$ cat src/rtl/stream_demux_serializer_pkg.sv
// Shared definitions for the stream demultiplexer / NFA serializer.
// Holds the FSM state encoding, the packet-type codes carried on s_axis_ttype,
// and helpers that derive the serializer geometry from the width parameters.
package stream_demux_serializer_pkg;

   typedef enum logic [1:0] {
      StIdle      = 2'd0,
      StNfaSer    = 2'd1,
      StQueryPass = 2'd2
   } state_e;

   localparam logic TYPE_NFA   = 1'b0;
   localparam logic TYPE_QUERY = 1'b1;

   // Number of NFA words carried by one input beat.
   function automatic int unsigned words_per_beat(input int unsigned data_w,
                                                  input int unsigned nfa_w);
      return data_w / nfa_w;
   endfunction

   // Width of an index that addresses n items; never narrower than one bit.
   function automatic int unsigned idx_width(input int unsigned n);
      return (n > 1) ? $clog2(n) : 1;
   endfunction

endpackage

$ cat src/rtl/stream_demux_serializer_if.sv
// Bus bundle for stream_demux_serializer.
// Carries the input AXI-Stream (with packet type), the NFA word output stream,
// the query beat output stream, the done pulses and the status counters.
// Modports:
//   slave  - view of the demux/serializer block itself
//   master - view of the environment that feeds and drains the block
interface stream_demux_serializer_if #(
   parameter int unsigned C_DATA_WIDTH = 512,
   parameter int unsigned C_NFA_WIDTH  = 64,
   parameter int unsigned C_CNT_WIDTH  = 32
);

   logic                    s_axis_tvalid;
   logic                    s_axis_tready;
   logic [C_DATA_WIDTH-1:0] s_axis_tdata;
   logic                    s_axis_tlast;
   logic                    s_axis_ttype;

   logic                    m_nfa_tvalid;
   logic                    m_nfa_tready;
   logic [C_NFA_WIDTH-1:0]  m_nfa_tdata;
   logic                    m_nfa_tlast;

   logic                    m_query_tvalid;
   logic                    m_query_tready;
   logic [C_DATA_WIDTH-1:0] m_query_tdata;
   logic                    m_query_tlast;

   logic                    nfa_done;
   logic                    query_done;
   logic [C_CNT_WIDTH-1:0]  nfa_word_count;
   logic [C_CNT_WIDTH-1:0]  query_beat_count;

   modport slave (
      input  s_axis_tvalid, s_axis_tdata, s_axis_tlast, s_axis_ttype,
      input  m_nfa_tready, m_query_tready,
      output s_axis_tready,
      output m_nfa_tvalid, m_nfa_tdata, m_nfa_tlast,
      output m_query_tvalid, m_query_tdata, m_query_tlast,
      output nfa_done, query_done, nfa_word_count, query_beat_count
   );

   modport master (
      output s_axis_tvalid, s_axis_tdata, s_axis_tlast, s_axis_ttype,
      output m_nfa_tready, m_query_tready,
      input  s_axis_tready,
      input  m_nfa_tvalid, m_nfa_tdata, m_nfa_tlast,
      input  m_query_tvalid, m_query_tdata, m_query_tlast,
      input  nfa_done, query_done, nfa_word_count, query_beat_count
   );

endinterface

$ cat src/rtl/stream_demux_serializer_axis_reg_slice.sv
// axis_reg_slice: reusable single-stage AXI-Stream register slice.
// One cycle of latency, full throughput under continuous downstream ready.
// Output data/last are held stable while m_valid_o=1 and m_ready_i=0.
// Ports:
//   clk_i, rst_ni         clock, asynchronous active-low reset
//   s_valid_i/s_ready_o   upstream handshake, s_data_i/s_last_i payload
//   m_valid_o/m_ready_i   downstream handshake, m_data_o/m_last_o payload
module axis_reg_slice #(
   parameter int unsigned Width = 512
) (
   input  logic             clk_i,
   input  logic             rst_ni,
   input  logic             s_valid_i,
   output logic             s_ready_o,
   input  logic [Width-1:0] s_data_i,
   input  logic             s_last_i,
   output logic             m_valid_o,
   input  logic             m_ready_i,
   output logic [Width-1:0] m_data_o,
   output logic             m_last_o
);

   logic             valid_q, valid_d;
   logic [Width-1:0] data_q, data_d;
   logic             last_q, last_d;

   // The stage can take a new beat when empty or when it empties this cycle.
   assign s_ready_o = ~valid_q | m_ready_i;

   always_comb begin
      valid_d = valid_q;
      data_d  = data_q;
      last_d  = last_q;
      if (s_ready_o) begin
         valid_d = s_valid_i;
         if (s_valid_i) begin
            data_d = s_data_i;
            last_d = s_last_i;
         end
      end
   end

   always_ff @(posedge clk_i or negedge rst_ni) begin
      if (!rst_ni) begin
         valid_q <= 1'b0;
         data_q  <= '0;
         last_q  <= 1'b0;
      end else begin
         valid_q <= valid_d;
         data_q  <= data_d;
         last_q  <= last_d;
      end
   end

   assign m_valid_o = valid_q;
   assign m_data_o  = data_q;
   assign m_last_o  = last_q;

endmodule

$ cat src/rtl/stream_demux_serializer.sv
// stream_demux_serializer: routes input packets by their first-beat type.
// NFA packets (ttype=0) are serialized into C_DATA_WIDTH/C_NFA_WIDTH words,
// least-significant word first. Query packets (ttype=1) pass through a
// one-stage register slice. Done pulses are registered (one cycle after the
// last output handshake); counters report words/beats of the current packet.
// Ports:
//   data_clk     sole clock
//   data_rst_n   asynchronous active-low reset
//   bus_io       input stream, NFA and query output streams, status
module stream_demux_serializer
   import stream_demux_serializer_pkg::*;
#(
   parameter int unsigned C_DATA_WIDTH = 512,
   parameter int unsigned C_NFA_WIDTH  = 64,
   parameter int unsigned C_CNT_WIDTH  = 32
) (
   input  logic                      data_clk,
   input  logic                      data_rst_n,
   stream_demux_serializer_if.slave  bus_io
);

   localparam int unsigned Words = words_per_beat(C_DATA_WIDTH, C_NFA_WIDTH);
   localparam int unsigned IdxW  = idx_width(Words);
   localparam logic [IdxW-1:0] LastIdx = IdxW'(Words - 1);

   state_e                  state_q, state_d;
   logic [C_DATA_WIDTH-1:0] beat_q, beat_d;
   logic                    beat_last_q, beat_last_d;
   logic                    beat_vld_q, beat_vld_d;
   logic [IdxW-1:0]         idx_q, idx_d;
   logic                    qry_last_in_q, qry_last_in_d;
   logic                    nfa_done_q, nfa_done_d;
   logic                    query_done_q, query_done_d;
   logic [C_CNT_WIDTH-1:0]  nfa_cnt_q, nfa_cnt_d;
   logic [C_CNT_WIDTH-1:0]  qry_cnt_q, qry_cnt_d;
   // Low while in reset and for the first edge after release, so the input
   // never reports ready while the block is held in reset.
   logic                    run_q;

   logic                    s_ready;
   logic                    nfa_valid;
   logic                    nfa_hs;
   logic                    nfa_final;
   logic                    qry_out_hs;

   logic                    sl_s_valid;
   logic                    sl_s_ready;
   logic                    sl_m_valid;
   logic [C_DATA_WIDTH-1:0] sl_m_data;
   logic                    sl_m_last;

   logic [Words-1:0][C_NFA_WIDTH-1:0] beat_words;

   assign beat_words = beat_q;
   assign nfa_valid  = (state_q == StNfaSer) & beat_vld_q;
   assign nfa_hs     = nfa_valid & bus_io.m_nfa_tready;
   assign nfa_final  = (idx_q == LastIdx);
   assign qry_out_hs = sl_m_valid & bus_io.m_query_tready;

   always_comb begin
      state_d       = state_q;
      beat_d        = beat_q;
      beat_last_d   = beat_last_q;
      beat_vld_d    = beat_vld_q;
      idx_d         = idx_q;
      qry_last_in_d = qry_last_in_q;
      nfa_cnt_d     = nfa_cnt_q;
      qry_cnt_d     = qry_cnt_q;
      nfa_done_d    = 1'b0;
      query_done_d  = 1'b0;
      s_ready       = 1'b0;
      sl_s_valid    = 1'b0;

      unique case (state_q)
         StIdle: begin
            s_ready = run_q;
            if (run_q && bus_io.s_axis_tvalid) begin
               // Packet type is decided here only; later beats follow this path.
               if (bus_io.s_axis_ttype == TYPE_QUERY) begin
                  sl_s_valid    = 1'b1;
                  qry_last_in_d = bus_io.s_axis_tlast;
                  qry_cnt_d     = '0;
                  state_d       = StQueryPass;
               end else begin
                  beat_d      = bus_io.s_axis_tdata;
                  beat_last_d = bus_io.s_axis_tlast;
                  beat_vld_d  = 1'b1;
                  idx_d       = '0;
                  nfa_cnt_d   = '0;
                  state_d     = StNfaSer;
               end
            end
         end

         StNfaSer: begin
            if (nfa_hs) begin
               nfa_cnt_d = nfa_cnt_q + C_CNT_WIDTH'(1);
               if (!nfa_final) begin
                  idx_d = idx_q + IdxW'(1);
               end
            end
            // Refill mid-packet when the held beat is drained or its final word
            // leaves this cycle; loading in that same cycle avoids a bubble.
            if (!beat_last_q && (!beat_vld_q || (nfa_hs && nfa_final))) begin
               s_ready = 1'b1;
               idx_d   = '0;
               if (bus_io.s_axis_tvalid) begin
                  beat_d      = bus_io.s_axis_tdata;
                  beat_last_d = bus_io.s_axis_tlast;
                  beat_vld_d  = 1'b1;
               end else begin
                  beat_vld_d  = 1'b0;
               end
            end
            if (nfa_hs && nfa_final && beat_last_q) begin
               nfa_done_d = 1'b1;
               beat_vld_d = 1'b0;
               idx_d      = '0;
               state_d    = StIdle;
            end
         end

         StQueryPass: begin
            // Once the last input beat is in the slice, stop accepting so the
            // next packet is typed from IDLE rather than swallowed here.
            s_ready    = ~qry_last_in_q & sl_s_ready;
            sl_s_valid = bus_io.s_axis_tvalid & s_ready;
            if (sl_s_valid && bus_io.s_axis_tlast) begin
               qry_last_in_d = 1'b1;
            end
            if (qry_out_hs) begin
               qry_cnt_d = qry_cnt_q + C_CNT_WIDTH'(1);
               if (sl_m_last) begin
                  query_done_d  = 1'b1;
                  qry_last_in_d = 1'b0;
                  state_d       = StIdle;
               end
            end
         end

         default: begin
            state_d = StIdle;
         end
      endcase
   end

   always_ff @(posedge data_clk or negedge data_rst_n) begin
      if (!data_rst_n) begin
         state_q       <= StIdle;
         beat_q        <= '0;
         beat_last_q   <= 1'b0;
         beat_vld_q    <= 1'b0;
         idx_q         <= '0;
         qry_last_in_q <= 1'b0;
         nfa_done_q    <= 1'b0;
         query_done_q  <= 1'b0;
         nfa_cnt_q     <= '0;
         qry_cnt_q     <= '0;
         run_q         <= 1'b0;
      end else begin
         state_q       <= state_d;
         beat_q        <= beat_d;
         beat_last_q   <= beat_last_d;
         beat_vld_q    <= beat_vld_d;
         idx_q         <= idx_d;
         qry_last_in_q <= qry_last_in_d;
         nfa_done_q    <= nfa_done_d;
         query_done_q  <= query_done_d;
         nfa_cnt_q     <= nfa_cnt_d;
         qry_cnt_q     <= qry_cnt_d;
         run_q         <= 1'b1;
      end
   end

   axis_reg_slice #(
      .Width (C_DATA_WIDTH)
   ) u_query_slice (
      .clk_i     (data_clk),
      .rst_ni    (data_rst_n),
      .s_valid_i (sl_s_valid),
      .s_ready_o (sl_s_ready),
      .s_data_i  (bus_io.s_axis_tdata),
      .s_last_i  (bus_io.s_axis_tlast),
      .m_valid_o (sl_m_valid),
      .m_ready_i (bus_io.m_query_tready),
      .m_data_o  (sl_m_data),
      .m_last_o  (sl_m_last)
   );

   assign bus_io.s_axis_tready    = s_ready;
   assign bus_io.m_nfa_tvalid     = nfa_valid;
   assign bus_io.m_nfa_tdata      = beat_words[idx_q];
   assign bus_io.m_nfa_tlast      = nfa_valid & nfa_final & beat_last_q;
   assign bus_io.m_query_tvalid   = sl_m_valid;
   assign bus_io.m_query_tdata    = sl_m_data;
   assign bus_io.m_query_tlast    = sl_m_last;
   assign bus_io.nfa_done         = nfa_done_q;
   assign bus_io.query_done       = query_done_q;
   assign bus_io.nfa_word_count   = nfa_cnt_q;
   assign bus_io.query_beat_count = qry_cnt_q;

endmodule

$ cat src/flat_wrapper.sv
// flat-port wrapper written by rule: the top's interface ports become plain ports
module stream_demux_serializer_flat import stream_demux_serializer_pkg::*;
#(
   parameter int unsigned C_DATA_WIDTH = 512,
   parameter int unsigned C_NFA_WIDTH  = 64,
   parameter int unsigned C_CNT_WIDTH  = 32
)
  (data_clk, data_rst_n, bus_io_s_axis_tvalid, bus_io_s_axis_tdata, bus_io_s_axis_tlast, bus_io_s_axis_ttype, bus_io_m_nfa_tready, bus_io_m_query_tready, bus_io_s_axis_tready, bus_io_m_nfa_tvalid, bus_io_m_nfa_tdata, bus_io_m_nfa_tlast, bus_io_m_query_tvalid, bus_io_m_query_tdata, bus_io_m_query_tlast, bus_io_nfa_done, bus_io_query_done, bus_io_nfa_word_count, bus_io_query_beat_count);
  stream_demux_serializer_if #(.C_DATA_WIDTH(C_DATA_WIDTH), .C_NFA_WIDTH(C_NFA_WIDTH), .C_CNT_WIDTH(C_CNT_WIDTH)) bus_io_i ();
  input  logic data_clk;
  input  logic data_rst_n;
  input wire logic [$bits(bus_io_i.s_axis_tvalid)-1:0] bus_io_s_axis_tvalid;
  input wire logic [$bits(bus_io_i.s_axis_tdata)-1:0] bus_io_s_axis_tdata;
  input wire logic [$bits(bus_io_i.s_axis_tlast)-1:0] bus_io_s_axis_tlast;
  input wire logic [$bits(bus_io_i.s_axis_ttype)-1:0] bus_io_s_axis_ttype;
  input wire logic [$bits(bus_io_i.m_nfa_tready)-1:0] bus_io_m_nfa_tready;
  input wire logic [$bits(bus_io_i.m_query_tready)-1:0] bus_io_m_query_tready;
  output wire logic [$bits(bus_io_i.s_axis_tready)-1:0] bus_io_s_axis_tready;
  output wire logic [$bits(bus_io_i.m_nfa_tvalid)-1:0] bus_io_m_nfa_tvalid;
  output wire logic [$bits(bus_io_i.m_nfa_tdata)-1:0] bus_io_m_nfa_tdata;
  output wire logic [$bits(bus_io_i.m_nfa_tlast)-1:0] bus_io_m_nfa_tlast;
  output wire logic [$bits(bus_io_i.m_query_tvalid)-1:0] bus_io_m_query_tvalid;
  output wire logic [$bits(bus_io_i.m_query_tdata)-1:0] bus_io_m_query_tdata;
  output wire logic [$bits(bus_io_i.m_query_tlast)-1:0] bus_io_m_query_tlast;
  output wire logic [$bits(bus_io_i.nfa_done)-1:0] bus_io_nfa_done;
  output wire logic [$bits(bus_io_i.query_done)-1:0] bus_io_query_done;
  output wire logic [$bits(bus_io_i.nfa_word_count)-1:0] bus_io_nfa_word_count;
  output wire logic [$bits(bus_io_i.query_beat_count)-1:0] bus_io_query_beat_count;
  assign bus_io_i.s_axis_tvalid = bus_io_s_axis_tvalid;
  assign bus_io_i.s_axis_tdata = bus_io_s_axis_tdata;
  assign bus_io_i.s_axis_tlast = bus_io_s_axis_tlast;
  assign bus_io_i.s_axis_ttype = bus_io_s_axis_ttype;
  assign bus_io_i.m_nfa_tready = bus_io_m_nfa_tready;
  assign bus_io_i.m_query_tready = bus_io_m_query_tready;
  assign bus_io_s_axis_tready = bus_io_i.s_axis_tready;
  assign bus_io_m_nfa_tvalid = bus_io_i.m_nfa_tvalid;
  assign bus_io_m_nfa_tdata = bus_io_i.m_nfa_tdata;
  assign bus_io_m_nfa_tlast = bus_io_i.m_nfa_tlast;
  assign bus_io_m_query_tvalid = bus_io_i.m_query_tvalid;
  assign bus_io_m_query_tdata = bus_io_i.m_query_tdata;
  assign bus_io_m_query_tlast = bus_io_i.m_query_tlast;
  assign bus_io_nfa_done = bus_io_i.nfa_done;
  assign bus_io_query_done = bus_io_i.query_done;
  assign bus_io_nfa_word_count = bus_io_i.nfa_word_count;
  assign bus_io_query_beat_count = bus_io_i.query_beat_count;
  stream_demux_serializer #(.C_DATA_WIDTH(C_DATA_WIDTH), .C_NFA_WIDTH(C_NFA_WIDTH), .C_CNT_WIDTH(C_CNT_WIDTH)) u_core (.data_clk(data_clk), .data_rst_n(data_rst_n), .bus_io(bus_io_i));
endmodule
$ cat config.mk
export PLATFORM = asap7
export DESIGN_NAME = stream_demux_serializer_flat
export DESIGN_NICKNAME = d
export VERILOG_FILES = /design/src/rtl/stream_demux_serializer_pkg.sv /design/src/rtl/stream_demux_serializer_if.sv /design/src/rtl/stream_demux_serializer_axis_reg_slice.sv /design/src/rtl/stream_demux_serializer.sv /design/src/flat_wrapper.sv
export SDC_FILE = /design/constraint.sdc
export NUM_CORES = 1
export LEC_CHECK = 0
export BUFFER_PORTS_ARGS = -buffer_cell BUFx2_ASAP7_75t_R
export CAP_MARGIN = 15
export CORE_ASPECT_RATIO = 0.6
export CORE_UTILIZATION = 51
export CORNER = TC
export DETAILED_ROUTE_END_ITERATION = 7
export GPL_ROUTABILITY_DRIVEN = 1
export PLACE_DENSITY_LB_ADDON = 0.2
export SLEW_MARGIN = 0
export SYNTH_ARGS = -nofsm -noshare
export SYNTH_HDL_FRONTEND = slang
export SYNTH_HIERARCHICAL = 1
export SYNTH_MINIMUM_KEEP_SIZE = 0
export SYNTH_SLANG_ARGS = --single-unit
export TNS_END_PERCENT = 30
$ cat constraint.sdc
# times in ps, capacitances in fF
create_clock -name data_clk -period 340 [get_ports data_clk]
set_input_delay 51 -clock data_clk [delete_from_list [all_inputs] [get_ports data_clk]]
set_output_delay 51 -clock data_clk [all_outputs]
set_load 1 [all_outputs]
==> flow_metrics.py, run 1 <==
metrics = {
    "final_layout": {
        "final_cell_count_no_fill": 9190,
        "seq_area_um2": 417,
        "area_growth_pct": 36.6,
        "antenna_cells_inserted": 0,
        "nFillCells": 7392,
        "multi_input_area_um2": 300,
        "final_nets": 9329,
        "final_area_um2": 1070,
        "final_util": 0.699,
        "drive_above_1_share": 0.434,
    },
    "run_status": {
        "outcome": "complete, but fails checks",
        "failed_checks": "slew limit, setup timing",
    },
    "pwr": {
        "seqPwrFrac": 0.415,
        "clkPwrFrac": 0.487,
        "vdd_drop_max_mv": 4.58,
        "p_int_mw": 4.69,
        "switching_share": 0.269,
        "pwr-share-comb": 0.098,
        "power_density_nw_per_um2": 6010,
        "switching_power_mw": 1.73,
        "leakagePower_nw": 1030,
    },
    "flow_run": {
        "maxCapViolCount": 0,
    },
    "worst_setup_path": {
        "endpoint_kind": "primary output",
        "worstPathMaxFanout": 20,
        "arrival_ps": 383,
        "startpoint_type": "register",
        "required_ps": 289,
        "timing.rr.start": "u_core/idx_q[0]",
        "startpoint": "u_core/idx_q[1]",
        "critical_path_class": "register to primary output",
    },
    "logic_synthesis": {
        "synthAdderAreaFrac": 0,
        "synth_cell_types": 33,
        "ys_seq_area_frac": 0.533,
        "synth_area_per_cell_um2": 0.145,
        "synthTopCellsByArea": "DFFASRHQNx1, AO21x1, OA211x2, NOR2x1, INVx1",
        "synth_area_um2": 783,
        "synth_cells": 5388,
        "synth_ff_type": "DFFASRHQNx1",
        "synth-simple-area-share": 0.117,
        "synth_xor_area_frac": 0.00702,
        "synth_compound_area_frac": 0.253,
        "synth_warnings": 34,
        "synth_comb_area_leader": "compound AO/OA/AOI/OAI gates",
        "async_flop_share": 1.00,
        "synth_top_area_frac": 0.533,
        "synth_area_leader_cell": "DFFASRHQNx1",
        "ys_ff_latch": 1101,
    },
    "hold_path": {
        "hold_path.class": "input pin to register",
        "worstHoldStart": "bus_io_s_axis_tdata[19]",
    },
    "floorplanning": {
        "die_area_um2": 1700,
        "floorplan.initialDensity": 0.512,
        "die_w_um": 52.6,
        "row_count": 112,
        "ioPinCount": 1166,
        "die_h_um": 32.3,
        "core_area_um2": 1530,
    },
    "place": {
        "dp.cells": 7798,
        "placed_cell_area_um2": 922,
        "hpwl_um": 18000,
        "place_ws_ps": -2.83,
        "io_buffers": 1165,
        "gp_congestion": 0.634,
    },
    "timing": {
        "setup_violations": 926,
        "hold_viol": 0,
        "rsz0062_at_grt": "true",
        "slew_headroom": -0.0828,
        "drv_slew": 32,
        "holdWs_ps": 5.70,
        "worst_slew_pin_slew_ps": 346,
        "finalWorstSetupSlack_ps": -93.7,
        "clock_skew_ps": 11.6,
        "period_share": 1.28,
        "max_freq_mhz": 2310,
        "min_period_ps": 434,
    },
    "global_route": {
        "grt_pass1_vias": 60600,
        "overflow": 0,
        "grt_max_degree": 117,
        "grt_use_total": 0.173,
        "grt_pass1_wl_um": 36700,
    },
    "routing": {
        "totalWireLength_um": 26000,
        "dr.pass1.iters": 5,
        "drt.antenna.violating_nets": 0,
        "via_per_inst": 7.55,
        "first_iter_violations": 2155,
        "drc": 0,
        "wl_per_cell_um": 2.83,
        "vias": 69400,
    },
    "cts": {
        "numClockSinks": 1101,
        "cts_made_buffers": 53,
        "clk_path_buf_depth": 3,
        "cts_max_level": 2,
        "clk_latency_ps": 97,
        "cts_root_buffer": "BUFx16f",
        "cts_tree": "built",
        "clk_transition_reported_paths_ps": 27,
    },
}
-- cells in the final DEF (no fill, tap or decap), drive strengths merged --
| cell type | n |
|---|---|
| XNOR2 | 34 |
| AO32 | 5 |
| OR3 | 95 |
| OAI21 | 83 |
| TIEHI | 1102 |
| AO21 | 1103 |
| NOR3 | 1 |
| DFFASRHQN | 1101 |
| OA21 | 71 |
| OR5 | 16 |
| NOR2 | 527 |
| INV | 812 |
| AND2 | 44 |
| NAND3 | 2 |
| AND4 | 4 |
| AND5 | 2 |
| OA211 | 707 |
| AOI21 | 6 |
| AND3 | 35 |
| AO221 | 1 |
| BUF | 2794 |
| NAND2 | 205 |
| AOI211 | 1 |
| OR2 | 77 |
| OR4 | 22 |
| OA31 | 2 |
-- layout make-up --
cell class | instances | area share
Sequential cell | 1101 | 0.390
Multi-Input combinational cell | 3043 | 0.280
Timing Repair Buffer | 2718 | 0.216
Tie cell | 1102 | 0.0451
Inverter | 789 | 0.0325
Clock buffer | 76 | 0.0246
Tap cell | 338 | 0.00922
Clock inverter | 21 | 0.00176
Timing Repair inverter | 2 | 0.000164
-- metrics by stage --
step / total power, mW / setup TNS (ps)
2_1_floorplan: 2.86 / -4419
3_3_place_gp: 3.12 / -2.58
3_5_place_dp: 3.12 / -8.70
4_1_cts: 6.40 / -14995
5_1_grt: 6.54 / -32712
6_report: 6.43 / -26952
-- power groups by stage --
stage | Clock [mW] | Sequential (mW) | Combinational, mW
6_report | 3.13 | 2.67 | 0.631
5_1_grt | 3.22 | 2.66 | 0.657
4_1_cts | 3.11 | 2.67 | 0.614
3_5_place_dp | 0 | 2.74 | 0.380
3_3_place_gp | 0 | 2.74 | 0.381
2_1_floorplan | 0 | 2.74 | 0.117
-- routing by layer --
layer	global-route usage	vias to the layer above	wire length [um]
M7	0.000328	-	12
M6	0	6	8
M5	0.0490	16	1360
M4	0.0514	1148	4080
M3	0.362	7458	12900
M2	0.390	37100	7650
M1	-	23600	-
-- registers in the layout (all words and copies together), names as in the netlist --
register                        cells
u_core/idx_q                        3
u_core/bus_io.nfa_done              1
u_core/beat_q                     512
u_core/beat_vld_q                   1
u_core/u_query_slice/m_last_o       1
u_core/bus_io.nfa_word_count       32
u_core/bus_io.query_beat_count     32
u_core/u_query_slice/m_data_o     512
u_core/state_q                      2
u_core/beat_last_q                  1
u_core/run_q                        1
u_core/u_query_slice/m_valid_o      1
u_core/qry_last_in_q                1
u_core/bus_io.query_done            1
-- cell usage after synthesis, types with 71 or more instances --
library cell and number:
AO21x1 1103, BUFx2 314, BUFx3 112, DFFASRHQNx1 1101, INVx1 787, NAND2x1 205, NOR2x1 526, OA211x2 707
OA21x2 71, OAI21x1 83, OR2x2 77, OR3x1 95
-- critical path, cell delays in order, from the launching register on --
cell         delay [ps]
DFFASRHQNx1          63
BUFx6f               28
BUFx6f               27
BUFx6f               33
NAND2x1              13
OA211x2              38
AO21x1               26
OA21x2               27
BUFx6f               19
-- timing repair --
action                     in CTS  in global routing
hold endpoints to repair      998                  0
hold buffers                 1202                  0
setup buffers                  10                 24
cloned                         25                 34
pin swaps                      21                 24
setup endpoints to repair     227               1027
-- path summary, 6_finish.rpt --
kind	end	slack, ps	cells past startpoint
max	bus_io_m_nfa_tdata[16]	-94	8
min	u_core/beat_q[19]	6	4
max reg2reg	u_core/beat_q[105]	-55	10
min reg2reg	u_core/bus_io.query_done	66	2
max in group asynchronous	u_core/u_query_slice/m_data_o[190]	205	4
min in group asynchronous	u_core/u_query_slice/m_data_o[380]	12	3
-- cells by family after synthesis --
kind of cell / after synthesis
xor+xnor: 34
compound gates: 1979
buf+inv: 1242
simple gates: 1030
flops: 1101
other cells: 2
(Power assumes the default switching activity.)
==> run 2, diff against run 1 <==
Settings changed: CAP_MARGIN 15 to default, CORE_ASPECT_RATIO 0.6 to 1.75, CORE_UTILIZATION 51 to 45.
==> run 2 against run 1 <==
Effect of this change:
- the run still ends with slew limit, setup timing unresolved
- die area rose by 13%
- non-clock buffer count rose by 196
- fmax fell by 0.79%
- largest cell class unchanged
- highest routed layer is now M6
- sequential power barely moved
- clock skew fell by 0.18 ps
- utilization fell by 7.6 points
- design area rose by 1.2%
- sequential share of layout area fell by 0.45 points
==> flow_metrics.py, run 2 (synthesis results as in run 1) <==
metrics = {
    "flow_run": {
        "maxCapViolCount": 0,
    },
    "hold_path": {
        "hold_path.class": "input pin to async pin",
    },
    "routing": {
        "wl_per_cell_um": 2.82,
        "wl_m3_um": 13000,
        "via_per_inst": 7.32,
        "drt.antenna.violating_nets": 0,
        "first_iter_violations": 2105,
        "top_layer": "M6",
        "drc": 0,
        "totalWireLength_um": 26900,
        "vias": 70000,
        "wl_m2_um": 8790,
        "wl_m4_um": 4270,
        "dr.pass1.iters": 5,
    },
    "global_route": {
        "grt_pass1_vias": 60600,
        "grt_pass1_wl_um": 38300,
        "grt_use_total": 0.161,
        "grt_max_degree": 120,
        "overflow": 0,
    },
    "timing": {
        "finalWorstSetupSlack_ps": -97.2,
        "slew_headroom": -0.0721,
        "max_freq_mhz": 2290,
        "rsz0062_at_grt": "true",
        "setup_violations": 1087,
        "min_period_ps": 437,
        "clock_skew_ps": 11.4,
        "drv_slew": 32,
        "period_share": 1.29,
        "worst_slew_pin_slew_ps": 343,
        "hold_viol": 0,
    },
    "pwr": {
        "p_int_mw": 4.81,
        "vdd_drop_max_mv": 6.15,
        "switching_power_mw": 1.74,
        "switching_share": 0.266,
        "power_density_nw_per_um2": 6050,
        "total_power_mw": 6.55,
        "clkPwrFrac": 0.492,
        "seqPwrFrac": 0.407,
        "pwr-share-comb": 0.101,
        "leakagePower_nw": 1030,
    },
    "cts": {
        "cts_made_buffers": 53,
        "cts_tree": "built",
        "numClockSinks": 1101,
        "clk_latency_ps": 97,
        "cts_max_level": 2,
        "clk_path_buf_depth": 3,
        "cts_root_buffer": "BUFx16f",
        "clk_transition_reported_paths_ps": 30,
    },
    "worst_setup_path": {
        "critical_path_class": "register to primary output",
        "required_ps": 289,
        "startpoint_type": "register",
        "endpoint_kind": "primary output",
        "worstPathMaxFanout": 31,
        "arrival_ps": 386,
    },
    "floorplanning": {
        "floorplan.initialDensity": 0.451,
        "die_w_um": 33.5,
        "row_count": 204,
        "ioPinCount": 1166,
        "die_area_um2": 1920,
        "core_area_um2": 1730,
        "die_h_um": 57.2,
    },
    "final_layout": {
        "nFillCells": 8404,
        "antenna_cells_inserted": 0,
        "final_cell_count_no_fill": 9557,
        "final_common_cell": "BUFx2",
        "final_cell_mix": "BUFx2, TIEHIx1, DFFASRHQNx1",
        "final_nets": 9523,
        "drive_above_1_share": 0.439,
        "area_growth_pct": 38.2,
    },
    "run_status": {
        "outcome": "complete, but fails checks",
        "failed_checks": "slew limit, setup timing",
    },
    "place": {
        "hpwl_um": 19300,
        "gp_congestion": 0.606,
        "dp.cells": 8014,
        "io_buffers": 1165,
    },
}
## run 2: power groups by stage
| stage | combinational, mW | clock [mW] | sequential, mW |
|---|---|---|---|
| after global routing | 0.689 | 3.32 | 2.66 |
| after floorplan | 0.117 | 0 | 2.74 |
| final | 0.661 | 3.22 | 2.67 |
| after global placement | 0.376 | 0 | 2.74 |
| after detailed placement | 0.375 | 0 | 2.74 |
| after CTS | 0.646 | 3.22 | 2.67 |
## run 2: metal layers
metal,vias to the layer above,track usage
M1,24000,-
M2,38100,0.379
M3,7147,0.326
M4,680,0.0590
M5,10,0.0317
M6,0,0
M7,-,0
## run 2: worst paths after layout
path,start,endpoint,slack (ps),cells past startpoint
max,u_core/idx_q[0],bus_io_m_nfa_tdata[61],-97,6
min,data_rst_n,u_core/u_query_slice/m_data_o[346],9,3
max reg2reg,u_core/idx_q[1],u_core/beat_q[448],-55,9
min reg2reg,u_core/u_query_slice/m_data_o[346],u_core/u_query_slice/m_data_o[346],69,2
max in group asynchronous,data_rst_n,u_core/beat_q[151],190,3
min in group data_clk,bus_io_s_axis_tdata[460],u_core/beat_q[460],11,4
## run 2: area by class of cell
class | instances | area [um2] | area share
Sequential cell | 1101 | 417 | 0.386
Multi-Input combinational cell | 3043 | 295 | 0.273
Timing Repair Buffer | 2914 | 241 | 0.222
Tie cell | 1102 | 48.2 | 0.0446
Inverter | 789 | 34.8 | 0.0321
Clock buffer | 80 | 27.8 | 0.0257
Tap cell | 511 | 14.9 | 0.0138
Clock inverter | 17 | 2.49 | 0.00231
## run 2: stage by stage
stage	hold slack [ps]	TNS [ps]	util	setup WS, ps	instance area, um2
finish	8.53	-27421	0.624	-97.2	1080
global route	5.13	-34609	0.624	-109	1080
CTS	0.00672	-16901	0.622	-104	1080
detailed placement	60.1	-6453	0.537	-39.3	931
global placement	59.6	-6526	0.537	-39.2	931
floorplan	29.8	-4419	-	-11.1	834
## run 2: critical path, cell delays in order (launching register included)
cell and delay [ps]:
DFFASRHQNx1 72, BUFx6f 32, BUFx6f 29, OA211x2 54
OR3x1 41, OA21x2 25, BUFx2 22
## run 2: timing repair
item                       4_1_cts  5_1_grt
hold buffers                  1371        0
gates cloned                    38        5
hold endpoints to repair      1056        0
resized for setup              214       34
pin swaps                       48       13
setup endpoints to repair      905     1101
setup buffers                   18       14
